**config.mk**
```make
export PLATFORM = ihp-sg13g2
export DESIGN_NAME = mem_access_ctrl_flat
export DESIGN_NICKNAME = d
export VERILOG_FILES = /design/src/rtl/mem_access_ctrl_if.sv /design/src/rtl/mem_access_ctrl.sv /design/src/flat_wrapper.sv
export SDC_FILE = /design/constraint.sdc
export NUM_CORES = 1
export LEC_CHECK = 0
export BUFFER_PORTS_ARGS = -buffer_cell sg13g2_buf_2
export CAP_MARGIN = 20
export CORE_MARGIN = 20
export CORE_UTILIZATION = 51
export DETAILED_ROUTE_END_ITERATION = 6
export GPL_ROUTABILITY_DRIVEN = 0
export PLACE_DENSITY = 0.95
export SKIP_CTS_REPAIR_TIMING = 1
export SKIP_LAST_GASP = 1
export SYNTH_ARGS = -nofsm -noshare
export SYNTH_HDL_FRONTEND = slang
export SYNTH_SLANG_ARGS = --single-unit
```
**constraint.sdc**
```tcl
create_clock -name clk_i -period 2.5 [get_ports clk_i]
set_input_delay 0.375 -clock clk_i [delete_from_list [all_inputs] [get_ports clk_i]]
set_output_delay 0.375 -clock clk_i [all_outputs]
set_load 0.005 [all_outputs]
```
**src/rtl/mem_access_ctrl_if.sv**
```systemverilog
// Data-memory bus between the MEM-stage access controller and the memory.
//
// Handshake: the controller raises mem_req and holds mem_we/mem_addr/mem_wdata
// stable until the memory pulses mem_ack for exactly one cycle. mem_rdata is only
// meaningful in that ack cycle. A request ends either on ack or when the
// controller withdraws mem_req after its timeout. Any ack seen while mem_req is
// low is ignored.
//
// Signals:
//   mem_req    controller -> memory  request pending
//   mem_we     controller -> memory  1 = write, 0 = read
//   mem_addr   controller -> memory  word-aligned byte address
//   mem_wdata  controller -> memory  store data
//   mem_ack    memory -> controller  request completes this cycle
//   mem_rdata  memory -> controller  load data, valid with mem_ack
interface mem_access_ctrl_if;
  logic        mem_req;
  logic        mem_we;
  logic [31:0] mem_addr;
  logic [31:0] mem_wdata;
  logic        mem_ack;
  logic [31:0] mem_rdata;

  modport master (
    output mem_req, mem_we, mem_addr, mem_wdata,
    input  mem_ack, mem_rdata
  );

  modport slave (
    input  mem_req, mem_we, mem_addr, mem_wdata,
    output mem_ack, mem_rdata
  );
endinterface

```
**src/rtl/mem_access_ctrl.sv**
```systemverilog
// MEM-stage data-memory access controller.
// Sits between EX/MEM and MEM/WB. Loads and stores drive a variable-latency
// memory over the mem_access_ctrl_if bus and stall the upstream pipeline until
// the access completes. Non-memory instructions pass through in zero cycles.
// Misaligned accesses and memory timeouts set a sticky error flag.
//
// Ports:
//   clk_i, rst_i          clock, synchronous active-high reset
//   valid_i               EX/MEM holds a real instruction
//   MemRead_i/MemWrite_i  load / store (both set = store)
//   RegWrite_i            instruction writes the register file
//   MemtoReg_i            write-back selects memory data
//   Addr_i                ALU result / byte address
//   WriteData_i           store data
//   RegWaddr_i            destination register
//   stall_o               freeze PC, IF/ID, ID/EX, EX/MEM (combinational)
//   RegWrite_o..RegWaddr_o  write-back bundle to MEM/WB
//   err_o                 sticky error, cleared only by reset
//   dbg_state_o           FSM state (0 IDLE, 1 BUSY, 2 DONE)
//   mem                   memory bus, master side
module mem_access_ctrl #(
  parameter int TIMEOUT = 16,
  parameter int CNT_W   = 5
) (
  input  logic        clk_i,
  input  logic        rst_i,
  input  logic        valid_i,
  input  logic        MemRead_i,
  input  logic        MemWrite_i,
  input  logic        RegWrite_i,
  input  logic        MemtoReg_i,
  input  logic [31:0] Addr_i,
  input  logic [31:0] WriteData_i,
  input  logic [4:0]  RegWaddr_i,
  output logic        stall_o,
  output logic        RegWrite_o,
  output logic        MemtoReg_o,
  output logic [31:0] ReadData_o,
  output logic [31:0] ALUdata_o,
  output logic [4:0]  RegWaddr_o,
  output logic        err_o,
  output logic [1:0]  dbg_state_o,
  mem_access_ctrl_if.master mem
);

  typedef enum logic [1:0] {
    S_IDLE = 2'd0,
    S_BUSY = 2'd1,
    S_DONE = 2'd2
  } state_t;

  state_t            r_state;
  logic              r_req;
  logic              r_we;
  logic [31:0]       r_addr;
  logic [31:0]       r_wdata;
  logic [31:0]       r_rdata;
  logic [CNT_W-1:0]  r_cnt;
  logic              r_kill;
  logic              r_err;

  logic w_memop;
  logic w_misal;

  assign w_memop = valid_i & (MemRead_i | MemWrite_i);
  assign w_misal = |Addr_i[1:0];

  always_ff @(posedge clk_i) begin
    if (rst_i) begin
      r_state <= S_IDLE;
      r_req   <= 1'b0;
      r_we    <= 1'b0;
      r_addr  <= '0;
      r_wdata <= '0;
      r_rdata <= '0;
      r_cnt   <= '0;
      r_kill  <= 1'b0;
      r_err   <= 1'b0;
    end else begin
      case (r_state)
        S_IDLE: begin
          if (w_memop) begin
            if (w_misal) begin
              // Misaligned access is dropped; the instruction retires as a bubble.
              r_err <= 1'b1;
            end else begin
              r_req   <= 1'b1;
              r_we    <= MemWrite_i;
              r_addr  <= {Addr_i[31:2], 2'b00};
              r_wdata <= WriteData_i;
              r_cnt   <= '0;
              r_state <= S_BUSY;
            end
          end
        end
        S_BUSY: begin
          if (mem.mem_ack) begin
            r_rdata <= r_we ? 32'd0 : mem.mem_rdata;
            r_kill  <= 1'b0;
            r_req   <= 1'b0;
            r_state <= S_DONE;
          end else if (r_cnt == CNT_W'(TIMEOUT - 1)) begin
            // Abort: suppress the register write of this instruction.
            r_req   <= 1'b0;
            r_rdata <= '0;
            r_kill  <= 1'b1;
            r_err   <= 1'b1;
            r_state <= S_DONE;
          end else begin
            r_cnt <= r_cnt + 1'b1;
          end
        end
        S_DONE: begin
          r_state <= S_IDLE;
        end
        default: begin
          r_state <= S_IDLE;
        end
      endcase
    end
  end

  always_comb begin
    stall_o    = 1'b0;
    RegWrite_o = 1'b0;
    if (!rst_i) begin
      case (r_state)
        S_IDLE: begin
          stall_o    = w_memop & ~w_misal;
          RegWrite_o = RegWrite_i & valid_i & ~w_memop;
        end
        S_BUSY: begin
          stall_o    = 1'b1;
          RegWrite_o = 1'b0;
        end
        S_DONE: begin
          stall_o    = 1'b0;
          RegWrite_o = RegWrite_i & ~r_kill;
        end
        default: begin
          stall_o    = 1'b0;
          RegWrite_o = 1'b0;
        end
      endcase
    end
  end

  assign MemtoReg_o    = MemtoReg_i;
  assign ReadData_o    = r_rdata;
  assign ALUdata_o     = Addr_i;
  assign RegWaddr_o    = RegWaddr_i;
  assign err_o         = r_err;
  assign dbg_state_o   = r_state;

  assign mem.mem_req   = r_req;
  assign mem.mem_we    = r_we;
  assign mem.mem_addr  = r_addr;
  assign mem.mem_wdata = r_wdata;

endmodule

```
**src/flat_wrapper.sv**
```systemverilog
// flat-port wrapper written by rule: the top's interface ports become plain ports
module mem_access_ctrl_flat 
#(
  parameter int TIMEOUT = 16,
  parameter int CNT_W   = 5
)
  (clk_i, rst_i, valid_i, MemRead_i, MemWrite_i, RegWrite_i, MemtoReg_i, Addr_i, WriteData_i, RegWaddr_i, stall_o, RegWrite_o, MemtoReg_o, ReadData_o, ALUdata_o, RegWaddr_o, err_o, dbg_state_o, mem_mem_req, mem_mem_we, mem_mem_addr, mem_mem_wdata, mem_mem_ack, mem_mem_rdata);
  mem_access_ctrl_if mem_i ();
  input  logic clk_i;
  input  logic rst_i;
  input  logic valid_i;
  input  logic MemRead_i;
  input  logic MemWrite_i;
  input  logic RegWrite_i;
  input  logic MemtoReg_i;
  input  logic [31:0] Addr_i;
  input  logic [31:0] WriteData_i;
  input  logic [4:0] RegWaddr_i;
  output logic stall_o;
  output logic RegWrite_o;
  output logic MemtoReg_o;
  output logic [31:0] ReadData_o;
  output logic [31:0] ALUdata_o;
  output logic [4:0] RegWaddr_o;
  output logic err_o;
  output logic [1:0] dbg_state_o;
  output wire logic [$bits(mem_i.mem_req)-1:0] mem_mem_req;
  output wire logic [$bits(mem_i.mem_we)-1:0] mem_mem_we;
  output wire logic [$bits(mem_i.mem_addr)-1:0] mem_mem_addr;
  output wire logic [$bits(mem_i.mem_wdata)-1:0] mem_mem_wdata;
  input wire logic [$bits(mem_i.mem_ack)-1:0] mem_mem_ack;
  input wire logic [$bits(mem_i.mem_rdata)-1:0] mem_mem_rdata;
  assign mem_mem_req = mem_i.mem_req;
  assign mem_mem_we = mem_i.mem_we;
  assign mem_mem_addr = mem_i.mem_addr;
  assign mem_mem_wdata = mem_i.mem_wdata;
  assign mem_i.mem_ack = mem_mem_ack;
  assign mem_i.mem_rdata = mem_mem_rdata;
  mem_access_ctrl #(.TIMEOUT(TIMEOUT), .CNT_W(CNT_W)) u_core (.clk_i(clk_i), .rst_i(rst_i), .valid_i(valid_i), .MemRead_i(MemRead_i), .MemWrite_i(MemWrite_i), .RegWrite_i(RegWrite_i), .MemtoReg_i(MemtoReg_i), .Addr_i(Addr_i), .WriteData_i(WriteData_i), .RegWaddr_i(RegWaddr_i), .stall_o(stall_o), .RegWrite_o(RegWrite_o), .MemtoReg_o(MemtoReg_o), .ReadData_o(ReadData_o), .ALUdata_o(ALUdata_o), .RegWaddr_o(RegWaddr_o), .err_o(err_o), .dbg_state_o(dbg_state_o), .mem(mem_i));
endmodule
```
# ---- Word-level counts from Yosys, hierarchy flattened
# Index checks and enable logic that the tools add are counted.
dict set report word_totals {
  out_inout_bits 141
  in_bits 109
  reg_bits 105
  word_cells 67
}
dict set report classes {
  add_sub_neg 1
  reduce_logical 10
  bitwise_logic 9
  n_eq_ne 10
  mux 28
}
# cell count
set op_table {}
lappend op_table {{two-way mux 32 bit} 3}
lappend op_table {{two-way mux 5 bit} 4}
lappend op_table {{two-way mux 1 bit} 11}
lappend op_table {{case mux 5 bit (2 select lines)} 1}
lappend op_table {{AND reduction 5 bit} 2}
lappend op_table {{two-way mux 2 bit} 4}
lappend op_table {{case mux 1 bit (2 select lines)} 4}
lappend op_table {{!= test 2 x 1 -> 1 bit (second input constant)} 3}
lappend op_table {{!= test 2 bit (second input constant)} 3}
lappend op_table {{AND reduction 3 bit} 2}
lappend op_table {{adder 5 x 1 -> 5 bit (second input constant)} 1}
lappend op_table {{bitwise AND 1 bit} 5}
lappend op_table {{== test 5 x 4 -> 1 bit (second input constant)} 1}
lappend op_table {{case mux 2 bit (2 select lines)} 1}
lappend op_table {{AND reduction 4 bit} 1}
lappend op_table {{nonzero test 2 bit} 2}
lappend op_table {{!= test 3 x 2 -> 1 bit (second input constant)} 1}
lappend op_table {{NOT 1 bit} 3}
lappend op_table {{== test 2 x 1 -> 1 bit (second input constant)} 1}
lappend op_table {{== test 2 bit (second input constant)} 1}
lappend op_table {{zero test 2 bit} 1}
lappend op_table {{AND reduction 2 bit} 1}
lappend op_table {{OR reduction 2 bit} 1}
lappend op_table {{OR 1 bit} 1}

# ---- Logic depth before layout (Yosys ltp)
# Gate-level depths: netlist of run 1.
dict set report logic_depth {
  depth_word 6
  depth_mapped 6
  depth_no_buf 4
}

# ---- Least setup slack after synthesis of run 1
# Ideal clock, no wire load.
dict set report synth_path {
  path_type {input to output}
  from {input port valid_i}
  to {output port stall_o}
  n_path_buf 2
  required_ns 2.125
  path_stages 5
  path_slack_ns 1.164
  t_arrival_ns 0.961
  path_cell_list {nand2b_1 > or4_1 > buf_2 > buf_2 > a21oi_1}
}
dict set report synth_via {
  elab_chain_cells 4
}
# element line_no
set synth_rtl {}
lappend synth_rtl {{from (decl)} flat_wrapper.sv:11} ;# input logic valid_i;
lappend synth_rtl {{bitwise AND 1 bit} mem_access_ctrl.sv:65} ;# assign w_memop = valid_i & (MemRead_i | MemWrite_i);
lappend synth_rtl {{bitwise AND 1 bit} mem_access_ctrl.sv:129} ;# stall_o = w_memop & ~w_misal;
lappend synth_rtl {{case mux 1 bit (2 select lines)} mem_access_ctrl.sv:127} ;# case (r_state)
lappend synth_rtl {{two-way mux 1 bit} mem_access_ctrl.sv:126} ;# if (!rst_i) begin
lappend synth_rtl {{to (decl)} flat_wrapper.sv:19} ;# output logic stall_o;
# No other way between the ends.

# ---- Worst setup path in the final report of run 1
dict set report layout_path {
  from {register u_core.r_state[1] (netlist: u_core.dbg_state_o[1])}
  to {register u_core.r_wdata[8] (netlist: u_core.mem.mem_wdata[8])}
}
dict set report layout_via {
  elab_chain_cells 2
}
# element line_no
set layout_rtl {}
lappend layout_rtl {{from (decl)} mem_access_ctrl.sv:52} ;# state_t r_state;
lappend layout_rtl {{from (signal assigned)} mem_access_ctrl.sv:70} ;# r_state <= S_IDLE;
lappend layout_rtl {{from (signal assigned)} mem_access_ctrl.sv:92} ;# r_state <= S_BUSY;
lappend layout_rtl {{from (signal assigned)} mem_access_ctrl.sv:101} ;# r_state <= S_DONE;
lappend layout_rtl {{zero test 2 bit} mem_access_ctrl.sv:80} ;# case (r_state)
lappend layout_rtl {{AND reduction 3 bit (no source line)} --}
lappend layout_rtl {{to (signal assigned)} mem_access_ctrl.sv:90} ;# r_wdata <= WriteData_i;
lappend layout_rtl {{to (decl)} mem_access_ctrl.sv:56} ;# logic [31:0] r_wdata;
# No other way between the ends.
# A chain may end at the register's enable or synchronous reset.

==> flow_summary_export.csv, run 1 <==
group,metric,value,unit
setup_path,path_max_fanout,8,
clock_tree,clk_pin_slew,0.04,ns
run_status,run_status,"finished with violations",
sta,setup_viol,0,
place,place_inst,797,
place,hpwl,17800,um
sta,relSlewSlack,86.5,%
global_route,grt_pass1_vias,4050,
final_layout,final_nets,925,
place,place_area,11100,sq um
pwr,p_clk_share,26.1,%
setup_path,cp_num_cells,7,
setup_path,required,2.71,ns
clock_tree,cts_tree,"built",
routing,totalWireLength,20800,um
setup_path,worstSetupPathType,"reg -> reg",
synthesis,yosys_register_bits,105,
routing,wire_per_inst,25.3,um
pwr,leakagePower,359,nW
synthesis,synth_common_cells,"nand2_1, dfrbpq_1, a21oi_1",
pwr,ir_drop,3.16,mV
synthesis,yosys.area.top_type_share,60.1,%
synthesis,ys_warn_count,1,
final_layout,antennaDiodeCount,0,
sta,final_hold_viol_count,0,
floorplanning,rows,33,
pwr,pwr-share-comb,6.0,%
floorplanning,fp.dieH,170,um
pwr,finalPower,0.00343,W
sta,timing.final.crit_period,1.52,ns
floorplanning,tapcell.inserted,0,
final_layout,area_growth,34.6,%
routing,vias,4038,
sta,report.final.slew_viol_count,0,
synthesis,yosysTopAreaCell,"dfrbpq_1",
synthesis,netlist_area,8560,sq um
floorplanning,die_x,170,um
sta,fmax,657,MHz
floorplanning,num_io_pins,250,
global_route,antenna_found_initial,0,
pwr,p_int,0.00290,W
clock_tree,insertion_delay,0.33,ns
sta,finalSetupTns,0,ns
global_route,grt_util_all_layers,9.53,%
global_route,grt_max_degree,17,
routing,drcViolationCount,0,
synthesis,synth_seq_area_share,60.1,%
clock_tree,cts_max_level,4,
routing,ant_nets,0,
setup_path,r2r_cells,7,
routing,viasPerCell,4.92,
pwr,seqPwrFrac,67.9,%
synthesis,ys_types,26,
synthesis,syn_area_per_cell,17.5,sq um
final_layout,drive_above_1_share,31.2,%
global_route,grt_pass1_wl,30100,um
clock_tree,clk_path_buf_depth,2,
floorplanning,die_area,28700,sq um
pwr,switching_share,15.4,%
setup_path,cpMostUsedCell,"buf_1",
setup_path,worst_path_largest_cell_delay,0.30,ns
pwr,switchingPower,0.000529,W
synthesis,syn-instance-count,488,
run,cap_violations,0,
run_status,violations,"fanout limit",
setup_path,cp_slowest_cell,"nor4_2",
final_layout,finalInstanceArea,11500,sq um
floorplanning,coreArea,16100,sq um
min_path,hold_path.class,"in -> reg",
min_path,hold_depth,3,
pwr,p_per_area,298,nW/um^2
sta,hold_slack,0.210,ns
sta,drv_fanout,1,
setup_path,crit_chain,"nand2b_1 -> nor4_2 -> buf_1 -> buf_2 -> buf_1 -> nand2_1 -> a21oi_1",
synthesis,yosysMostFrequentCell,"nand2_1",
sta,skew,0.00426,ns
setup_path,cp_num_buf_inv,3,
routing,first_pass_iters,4,
setup_path,worstPathArrival,1.73,ns
sta,worst_slew_pin_slew,0.338,ns
clock_tree,cts.sinks,105,
sta,rsz0062_at_grt,"no",
routing,drt_iter0_drc,212,
synthesis,synth_ff_type,"dfrbpq_1",
global_route,grt_overflow,0,
place,portBuffers,235,
setup_path,critical-path-top-delay-family,"buffers and inverters",
clock_tree,cts_made_buffers,17,
sta,fin_crit_sh,60.9,%
setup_path,critPathCaptureType,"register",
setup_path,critPathLaunchType,"register",
floorplanning,start_util,53.1,%
synthesis,synth_area_leaders,"dfrbpq_1, nand2_1, a21oi_1",
final_layout,instances_no_fill,821,
clock_tree,root_buffer,"buf_4",
==> cells by family after synthesis <==
kind of cell	count (synthesis)	share of synthesized area (%)
other cells	2	0.170
mux	1	0.212
simple gates	194	18.1
buf+inv	76	7.97
flops	105	60.1
compound gates	110	13.4
==> flip-flops by register name, indices dropped and copies added (netlist names) <==
name / count
u_core.mem.mem_req: 1
u_core.err_o: 1
u_core.mem.mem_we: 1
u_core.r_kill: 1
u_core.dbg_state_o: 2
u_core.mem.mem_wdata: 32
u_core.mem.mem_addr: 30
u_core.r_cnt: 5
u_core.ReadData_o: 32
==> worst register-to-register path, delay by kind of cell (launching register included) <==
kind / cells / stage delay [ns]
buffers and inverters: 3 / 0.57
and+or+nand+nor: 3 / 0.55
DFF: 1 / 0.20
AOI/OAI and AO/OA: 1 / 0.07
==> area by class of cell <==
| type | instances | area [sq um] |
|---|---|---|
| Clock buffer | 17 | 392 |
| Multi-Input combinational cell | 305 | 2720 |
| Sequential cell | 105 | 5140 |
| Fill cell | 729 | 4590 |
| Inverter | 7 | 38.1 |
| Tie cell | 107 | 777 |
| Clock inverter | 7 | 38.1 |
| Timing Repair Buffer | 273 | 2410 |
==> through the flow <==
stage / util (%) / setup WS, ns
floorplan: - / 1.16
global placement: 68.8 / 0.866
detailed placement: 68.8 / 0.743
CTS: 71.5 / 0.954
global route: 71.5 / 0.797
finish: 71.5 / 0.979
==> routing by layer <==
metal	track usage (%)	wire length (um)
Metal2	25.7	11900
Metal4	0	338
Metal3	13.9	8530
Metal5	0	0
==> power groups by stage <==
| stage | clock [W] | sequential [W] | combinational (W) |
|---|---|---|---|
| 2_1_floorplan | 0 | 0.00235 | 0.0000923 |
| 3_3_place_gp | 0 | 0.00235 | 0.000196 |
| 3_5_place_dp | 0 | 0.00236 | 0.000203 |
| 4_1_cts | 0.000915 | 0.00233 | 0.000203 |
| 5_1_grt | 0.000972 | 0.00233 | 0.000229 |
| 6_report | 0.000896 | 0.00233 | 0.000207 |
==> final timing paths <==
path / slack (ns) / end / from
min reg2reg: 0.30 / u_core.mem.mem_wdata[10] / u_core.mem.mem_wdata[10]
max reg2reg: 0.98 / u_core.mem.mem_wdata[8] / u_core.dbg_state_o[1]
max: 0.98 / u_core.mem.mem_wdata[8] / u_core.dbg_state_o[1]
min: 0.21 / u_core.mem.mem_wdata[19] / WriteData_i[19]
==> cells in the final DEF (no fill, tap or decap) <==
| cell type | Yosys | routed |
|---|---|---|
| o21ai_1 | 2 | 2 |
| nand2_1 | 128 | 128 |
| or2_1 | 1 | 1 |
| or3_1 | 1 | 1 |
| nand2b_1 | 5 | 5 |
| and2_1 | 32 | 32 |
| buf_4 | 1 | 1 |
| nor4_1 | 4 | 4 |
| nor3_1 | 4 | 4 |
| buf_1 | 49 | 36 |
| nor2b_1 | 2 | 2 |
| inv_1 | 7 | 14 |
| nor2_1 | 12 | 12 |
| buf_2 | 12 | 237 |
| nand3_1 | 1 | 1 |
| dfrbpq_1 | 105 | 105 |
| mux2_1 | 1 | 1 |
| or4_1 | 1 | 1 |
| tielo | 1 | 2 |
| a221oi_1 | 2 | 2 |
| nor4_2 | 2 | 2 |
| and3_1 | 1 | 1 |
| a21o_1 | 38 | 38 |
| a21oi_1 | 68 | 68 |
| buf_8 | 7 | 16 |
| tiehi | 1 | 105 |
Power figures use the tool's default switching activity.
==> inputs of run 2 (changes only) <==
--- a/config.mk
+++ b/config.mk
@@ -5,13 +5,14 @@
 export SDC_FILE = /design/constraint.sdc
 export NUM_CORES = 1
 export LEC_CHECK = 0
+export ABC_AREA = 1
 export BUFFER_PORTS_ARGS = -buffer_cell sg13g2_buf_2
 export CAP_MARGIN = 20
 export CORE_MARGIN = 20
-export CORE_UTILIZATION = 51
+export CORE_UTILIZATION = 48
 export DETAILED_ROUTE_END_ITERATION = 6
 export GPL_ROUTABILITY_DRIVEN = 0
-export PLACE_DENSITY = 0.95
+export PLACE_DENSITY = 0.9
 export SKIP_CTS_REPAIR_TIMING = 1
 export SKIP_LAST_GASP = 1
 export SYNTH_ARGS = -nofsm -noshare
==> constraint.sdc (replaced) <==
create_clock -name clk_i -period 1.42 [get_ports clk_i]
set_input_delay 0.213 -clock clk_i [delete_from_list [all_inputs] [get_ports clk_i]]
set_output_delay 0.213 -clock clk_i [all_outputs]
set_load 0.005 [all_outputs]
==> flow_summary_export.csv, run 2 <==
group,metric,value,unit
run_status,run_status,"finished with violations",
run_status,violations,"fanout limit",
sta,report.final.slew_viol_count,0,
place,place_ws,0.179,ns
clock_tree,cts_made_buffers,17,
synthesis,yosys_register_bits,105,
synthesis,synth_area_leaders,"dfrbpq_1, a21oi_1, o21ai_1",
run,cap_violations,0,
global_route,grt_pass1_wl,32100,um
final_layout,final_cell_mix,"buf_2, tiehi, dfrbpq_1, inv_1, a21oi_1",
place,hpwl,18400,um
global_route,antenna_found_initial,0,
sta,setup_viol,0,
synthesis,synth_common_cells,"dfrbpq_1, a21oi_1, inv_1",
final_layout,finalInstanceArea,12200,sq um
synthesis,yosys.area.top_type_share,57.4,%
setup_path,critPathLaunchType,"register",
final_layout,layout_commonest_cell,"buf_2",
global_route,grt_max_degree,17,
final_layout,final_nets,988,
final_layout,drive_above_1_share,37.2,%
floorplanning,num_io_pins,250,
sta,setup_slack,0.0995,ns
synthesis,ys_warn_count,1,
sta,relSlewSlack,90.1,%
routing,viasPerCell,4.92,
pwr,p_per_area,510,nW/um^2
clock_tree,insertion_delay,0.34,ns
clock_tree,root_buffer,"buf_4",
routing,first_pass_iters,4,
global_route,grt_util_all_layers,9.22,%
final_layout,instances_no_fill,884,
sta,rsz0062_at_grt,"no",
synthesis,yosysMostFrequentCell,"dfrbpq_1",
place,place_inst,859,
synthesis,yosysTopAreaCell,"dfrbpq_1",
clock_tree,clk_path_buf_depth,2,
floorplanning,die_area,31200,sq um
sta,skew,0.00325,ns
floorplanning,start_util,49.7,%
sta,fin_crit_sh,93.0,%
sta,timing.final.crit_period,1.32,ns
pwr,finalPower,0.00620,W
synthesis,netlist_area,8960,sq um
sta,fmax,757,MHz
floorplanning,rows,35,
final_layout,antennaDiodeCount,0,
setup_path,critPathCaptureType,"output port",
pwr,ir_drop,8.10,mV
clock_tree,cts.sinks,105,
final_layout,area_growth,35.7,%
routing,ant_nets,0,
routing,wire_per_inst,24.6,um
sta,final_hold_viol_count,0,
synthesis,syn_area_per_cell,16.8,sq um
clock_tree,cts_tree,"built",
synthesis,ys_types,24,
synthesis,synth_seq_area_share,57.4,%
sta,hold_slack,0.0671,ns
routing,drt_iter0_drc,216,
place,portBuffers,235,
place,place_area,11700,sq um
synthesis,syn-instance-count,534,
min_path,hold_path.class,"in -> reg",
floorplanning,die_x,177,um
sta,drv_fanout,1,
sta,worst_slew_pin_slew,0.249,ns
floorplanning,fp.dieH,177,um
routing,vias,4352,
clock_tree,clk_pin_slew,0.04,ns
pwr,leakagePower,435,nW
setup_path,worstSetupPathType,"reg -> out",
clock_tree,cts_max_level,4,
setup_path,path_max_fanout,8,
setup_path,worstPathArrival,1.11,ns
global_route,grt_overflow,0,
routing,drcViolationCount,0,
global_route,grt_pass1_vias,4529,
setup_path,required,1.21,ns
routing,totalWireLength,21800,um
synthesis,synth_ff_type,"dfrbpq_1",
floorplanning,tapcell.inserted,0,
floorplanning,coreArea,18000,sq um
run 2: cell types whose count changed after synthesis, sizes merged, moves of 2 or more:
cell	delta
buf	+11
nor4	-6
a221oi	-2
a21oi	+38
a21o	-37
o21ai	+64
nor2	-4
and2	-31
nand2b	-3
nand4	+32
inv	+66
nand2	-82
nand3	+4
run 2: worst paths after layout:
path / startpoint / end / slack (ns) / cells past startpoint
setup / recovery: u_core.dbg_state_o[1] / stall_o / 0.1 / 6
hold / removal: mem_mem_rdata[1] / u_core.ReadData_o[1] / 0.07 / 3
setup reg to reg: u_core.r_cnt[0] / u_core.ReadData_o[20] / 0.21 / 8
hold reg to reg: u_core.mem.mem_req / u_core.mem.mem_req / 0.29 / 2
run 2: where the power goes:
group / switching, W / internal (W)
registers: 0.0000309 / 0.00412
logic: 0.000266 / 0.000214
clock network: 0.000708 / 0.000865
run 2: layout make-up:
class	instances	area, sq um
clock inverter	7	38.1
sequential	105	5150
multi-input combinational	274	2730
clock buffer	17	392
tie	107	777
inverter	73	399
timing repair buffer	301	2670
fill	923	5880
run 2: kinds of logic (layout without fill, tap and decap cells):
kind of cell	count (synthesis)	after routing	share of synthesized area (%)
compound gates	173	173	19.3
buf+inv	153	398	12.0
flops	105	105	57.4
simple gates	101	101	11.2
other cells	2	107	0.162
run 2: critical path, cell delays in order (launching register included):
cell      delay [ns]
dfrbpq_1        0.20
nor2_2          0.09
nand3_1         0.11
buf_8           0.11
buf_4           0.09
a21oi_1         0.07
buf_2           0.10
run 2: per-layer routing:
layer   share of wire [%]  vias up  global-route usage (%)  routed length [um]
Metal1                  -     2401                       -                   -
Metal2                 52     1897                    22.4               11300
Metal3                 47       51                    15.3               10300
Metal4                1.0        3                       0                 224
Metal5              0.046        -                       0                  10
run 2: metrics by stage:
step	utilization, %	TNS [ns]
finish	67.4	0
global route	67.4	0
CTS	67.3	-0.0212
detailed placement	64.9	0
global placement	64.9	0
floorplan	-	0
==> inputs of run 3 (changes only) <==
--- a/config.mk
+++ b/config.mk
@@ -8,11 +8,13 @@
 export ABC_AREA = 1
 export BUFFER_PORTS_ARGS = -buffer_cell sg13g2_buf_2
 export CAP_MARGIN = 20
+export CELL_PAD_IN_SITES_DETAIL_PLACEMENT = 1
+export CELL_PAD_IN_SITES_GLOBAL_PLACEMENT = 2
 export CORE_MARGIN = 20
-export CORE_UTILIZATION = 48
+export CORE_UTILIZATION = 30
 export DETAILED_ROUTE_END_ITERATION = 6
 export GPL_ROUTABILITY_DRIVEN = 0
-export PLACE_DENSITY = 0.9
+export PLACE_DENSITY = 0.91
 export SKIP_CTS_REPAIR_TIMING = 1
 export SKIP_LAST_GASP = 1
 export SYNTH_ARGS = -nofsm -noshare
==> flow_summary_export.csv, run 3 (synthesized netlist as in run 2, its figures left out) <==
group,metric,value,unit
run_status,run_status,"finished with violations",
run_status,violations,"fanout limit",
setup_path,required,1.21,ns
routing,wire_per_inst,27.0,um
final_layout,finalInstanceArea,12600,sq um
sta,drv_fanout,1,
setup_path,worstPathArrival,1.11,ns
sta,relSlewSlack,90.8,%
pwr,switchingPower,0.00119,W
final_layout,drive_above_1_share,36.9,%
place,hpwl,20000,um
clock_tree,clk_path_buf_depth,2,
pwr,p_clk_share,35.8,%
floorplanning,num_io_pins,250,
floorplanning,coreArea,29300,sq um
routing,viasPerCell,4.95,
global_route,grt_util_all_layers,7.04,%
floorplanning,tapcell.inserted,0,
pwr,switching_share,16.5,%
pwr,leakagePower,1030,nW
sta,fmax,758,MHz
min_path,hold_path.class,"in -> reg",
floorplanning,die_area,45300,sq um
global_route,grt_max_degree,17,
floorplanning,die_x,213,um
routing,first_pass_iters,4,
sta,finalSetupTns,0,ns
clock_tree,cts_tree,"built",
sta,rsz0062_at_grt,"no",
pwr,p_int,0.00605,W
place,place_area,11800,sq um
place,portBuffers,235,
run,cap_violations,0,
clock_tree,cts.sinks,105,
routing,vias,4398,
pwr,ir_drop,10.3,mV
sta,hold_slack,0.111,ns
setup_path,worstSetupPathType,"reg -> out",
global_route,antenna_found_initial,0,
setup_path,path_max_fanout,4,
sta,setup_viol,0,
sta,fin_crit_sh,92.9,%
sta,skew,0.00378,ns
pwr,p_per_area,576,nW/um^2
clock_tree,insertion_delay,0.30,ns
sta,timing.final.crit_period,1.32,ns
final_layout,final_cell_mix,"buf_2, dfrbpq_1, tiehi, inv_1, a21oi_1",
global_route,grt_pass1_vias,4759,
floorplanning,start_util,30.6,%
sta,report.final.slew_viol_count,0,
clock_tree,root_buffer,"buf_8",
setup_path,cp_slowest_cell,"dfrbpq_1",
global_route,grt_overflow,0,
global_route,grt_pass1_wl,35100,um
sta,setup_slack,0.100,ns
setup_path,crit_chain,"nor2_1 -> nor2b_1 -> a21o_1 -> and3_1 -> buf_2",
setup_path,r2r_setup_slack,0.22,ns
final_layout,layout_commonest_cell,"buf_2",
routing,ant_nets,0,
final_layout,area_growth,40.2,%
routing,drt_iter0_drc,152,
floorplanning,rows,45,
floorplanning,fp.dieH,213,um
sta,final_hold_viol_count,0,
clock_tree,cts_max_level,4,
sta,worst_slew_pin_slew,0.230,ns
clock_tree,cts_made_buffers,17,
final_layout,fillCellCount,2105,
clock_tree,clk_pin_slew,0.03,ns
final_layout,final_core_util,42.9,%
routing,drcViolationCount,0,
place,place_ws,0.120,ns
pwr,seqPwrFrac,57.4,%
routing,totalWireLength,24000,um
final_layout,antennaDiodeCount,0,
setup_path,critPathCaptureType,"output port",
setup_path,critPathLaunchType,"register",
setup_path,worst_path_largest_cell_delay,0.21,ns
final_layout,final_nets,992,
pwr,pwr-share-comb,6.7,%
-- run 3: cell count changes in the layout (fill, tap and decap cells not counted), sizes merged --
cell,previous run,this run
buf,318,322
-- run 3: layout make-up --
class | count | area, sq um | share of cell area [%]
timing repair buffer | 305 | 2730 | 21.7
clock inverter | 7 | 38.1 | 0.303
inverter | 73 | 399 | 3.18
tie | 107 | 777 | 6.18
sequential | 105 | 5140 | 40.9
clock buffer | 17 | 749 | 5.96
multi-input combinational | 274 | 2730 | 21.7
-- run 3: path summary, 6_finish.rpt --
| kind | cells after the start | to | start |
|---|---|---|---|
| max | 5 | RegWrite_o | u_core.dbg_state_o[0] |
| min | 3 | u_core.ReadData_o[2] | mem_mem_rdata[2] |
| max reg2reg | 8 | u_core.ReadData_o[10] | u_core.r_cnt[1] |
| min reg2reg | 2 | u_core.r_cnt[4] | u_core.r_cnt[4] |
-- run 3: through the flow --
stage          total power, W  std cells
4_1_cts               0.00731        888
2_1_floorplan         0.00441        639
3_3_place_gp          0.00468        862
5_1_grt               0.00747        888
3_5_place_dp          0.00469        864
6_report              0.00724        888
-- run 3: per-layer routing --
layer   wire length, um  global-route usage [%]
Metal5                0                       0
Metal4              110                       0
Metal3            10300                    10.7
Metal2            13500                    18.3
-- run 3: worst max-delay path: cells and delay by family, from the launching register on --
family / cells / cell delay (ns)
flops: 1 / 0.21
buf+inv: 1 / 0.08
compound gates: 1 / 0.14
simple gates: 3 / 0.38
-- run 3: power by group through the flow --
stage	Combinational, W	Sequential [W]	Clock (W)
2_1_floorplan	0.000213	0.00419	0
3_3_place_gp	0.000483	0.00419	0
5_1_grt	0.000550	0.00416	0.00276
4_1_cts	0.000493	0.00416	0.00266
6_report	0.000488	0.00416	0.00259
3_5_place_dp	0.000490	0.00420	0
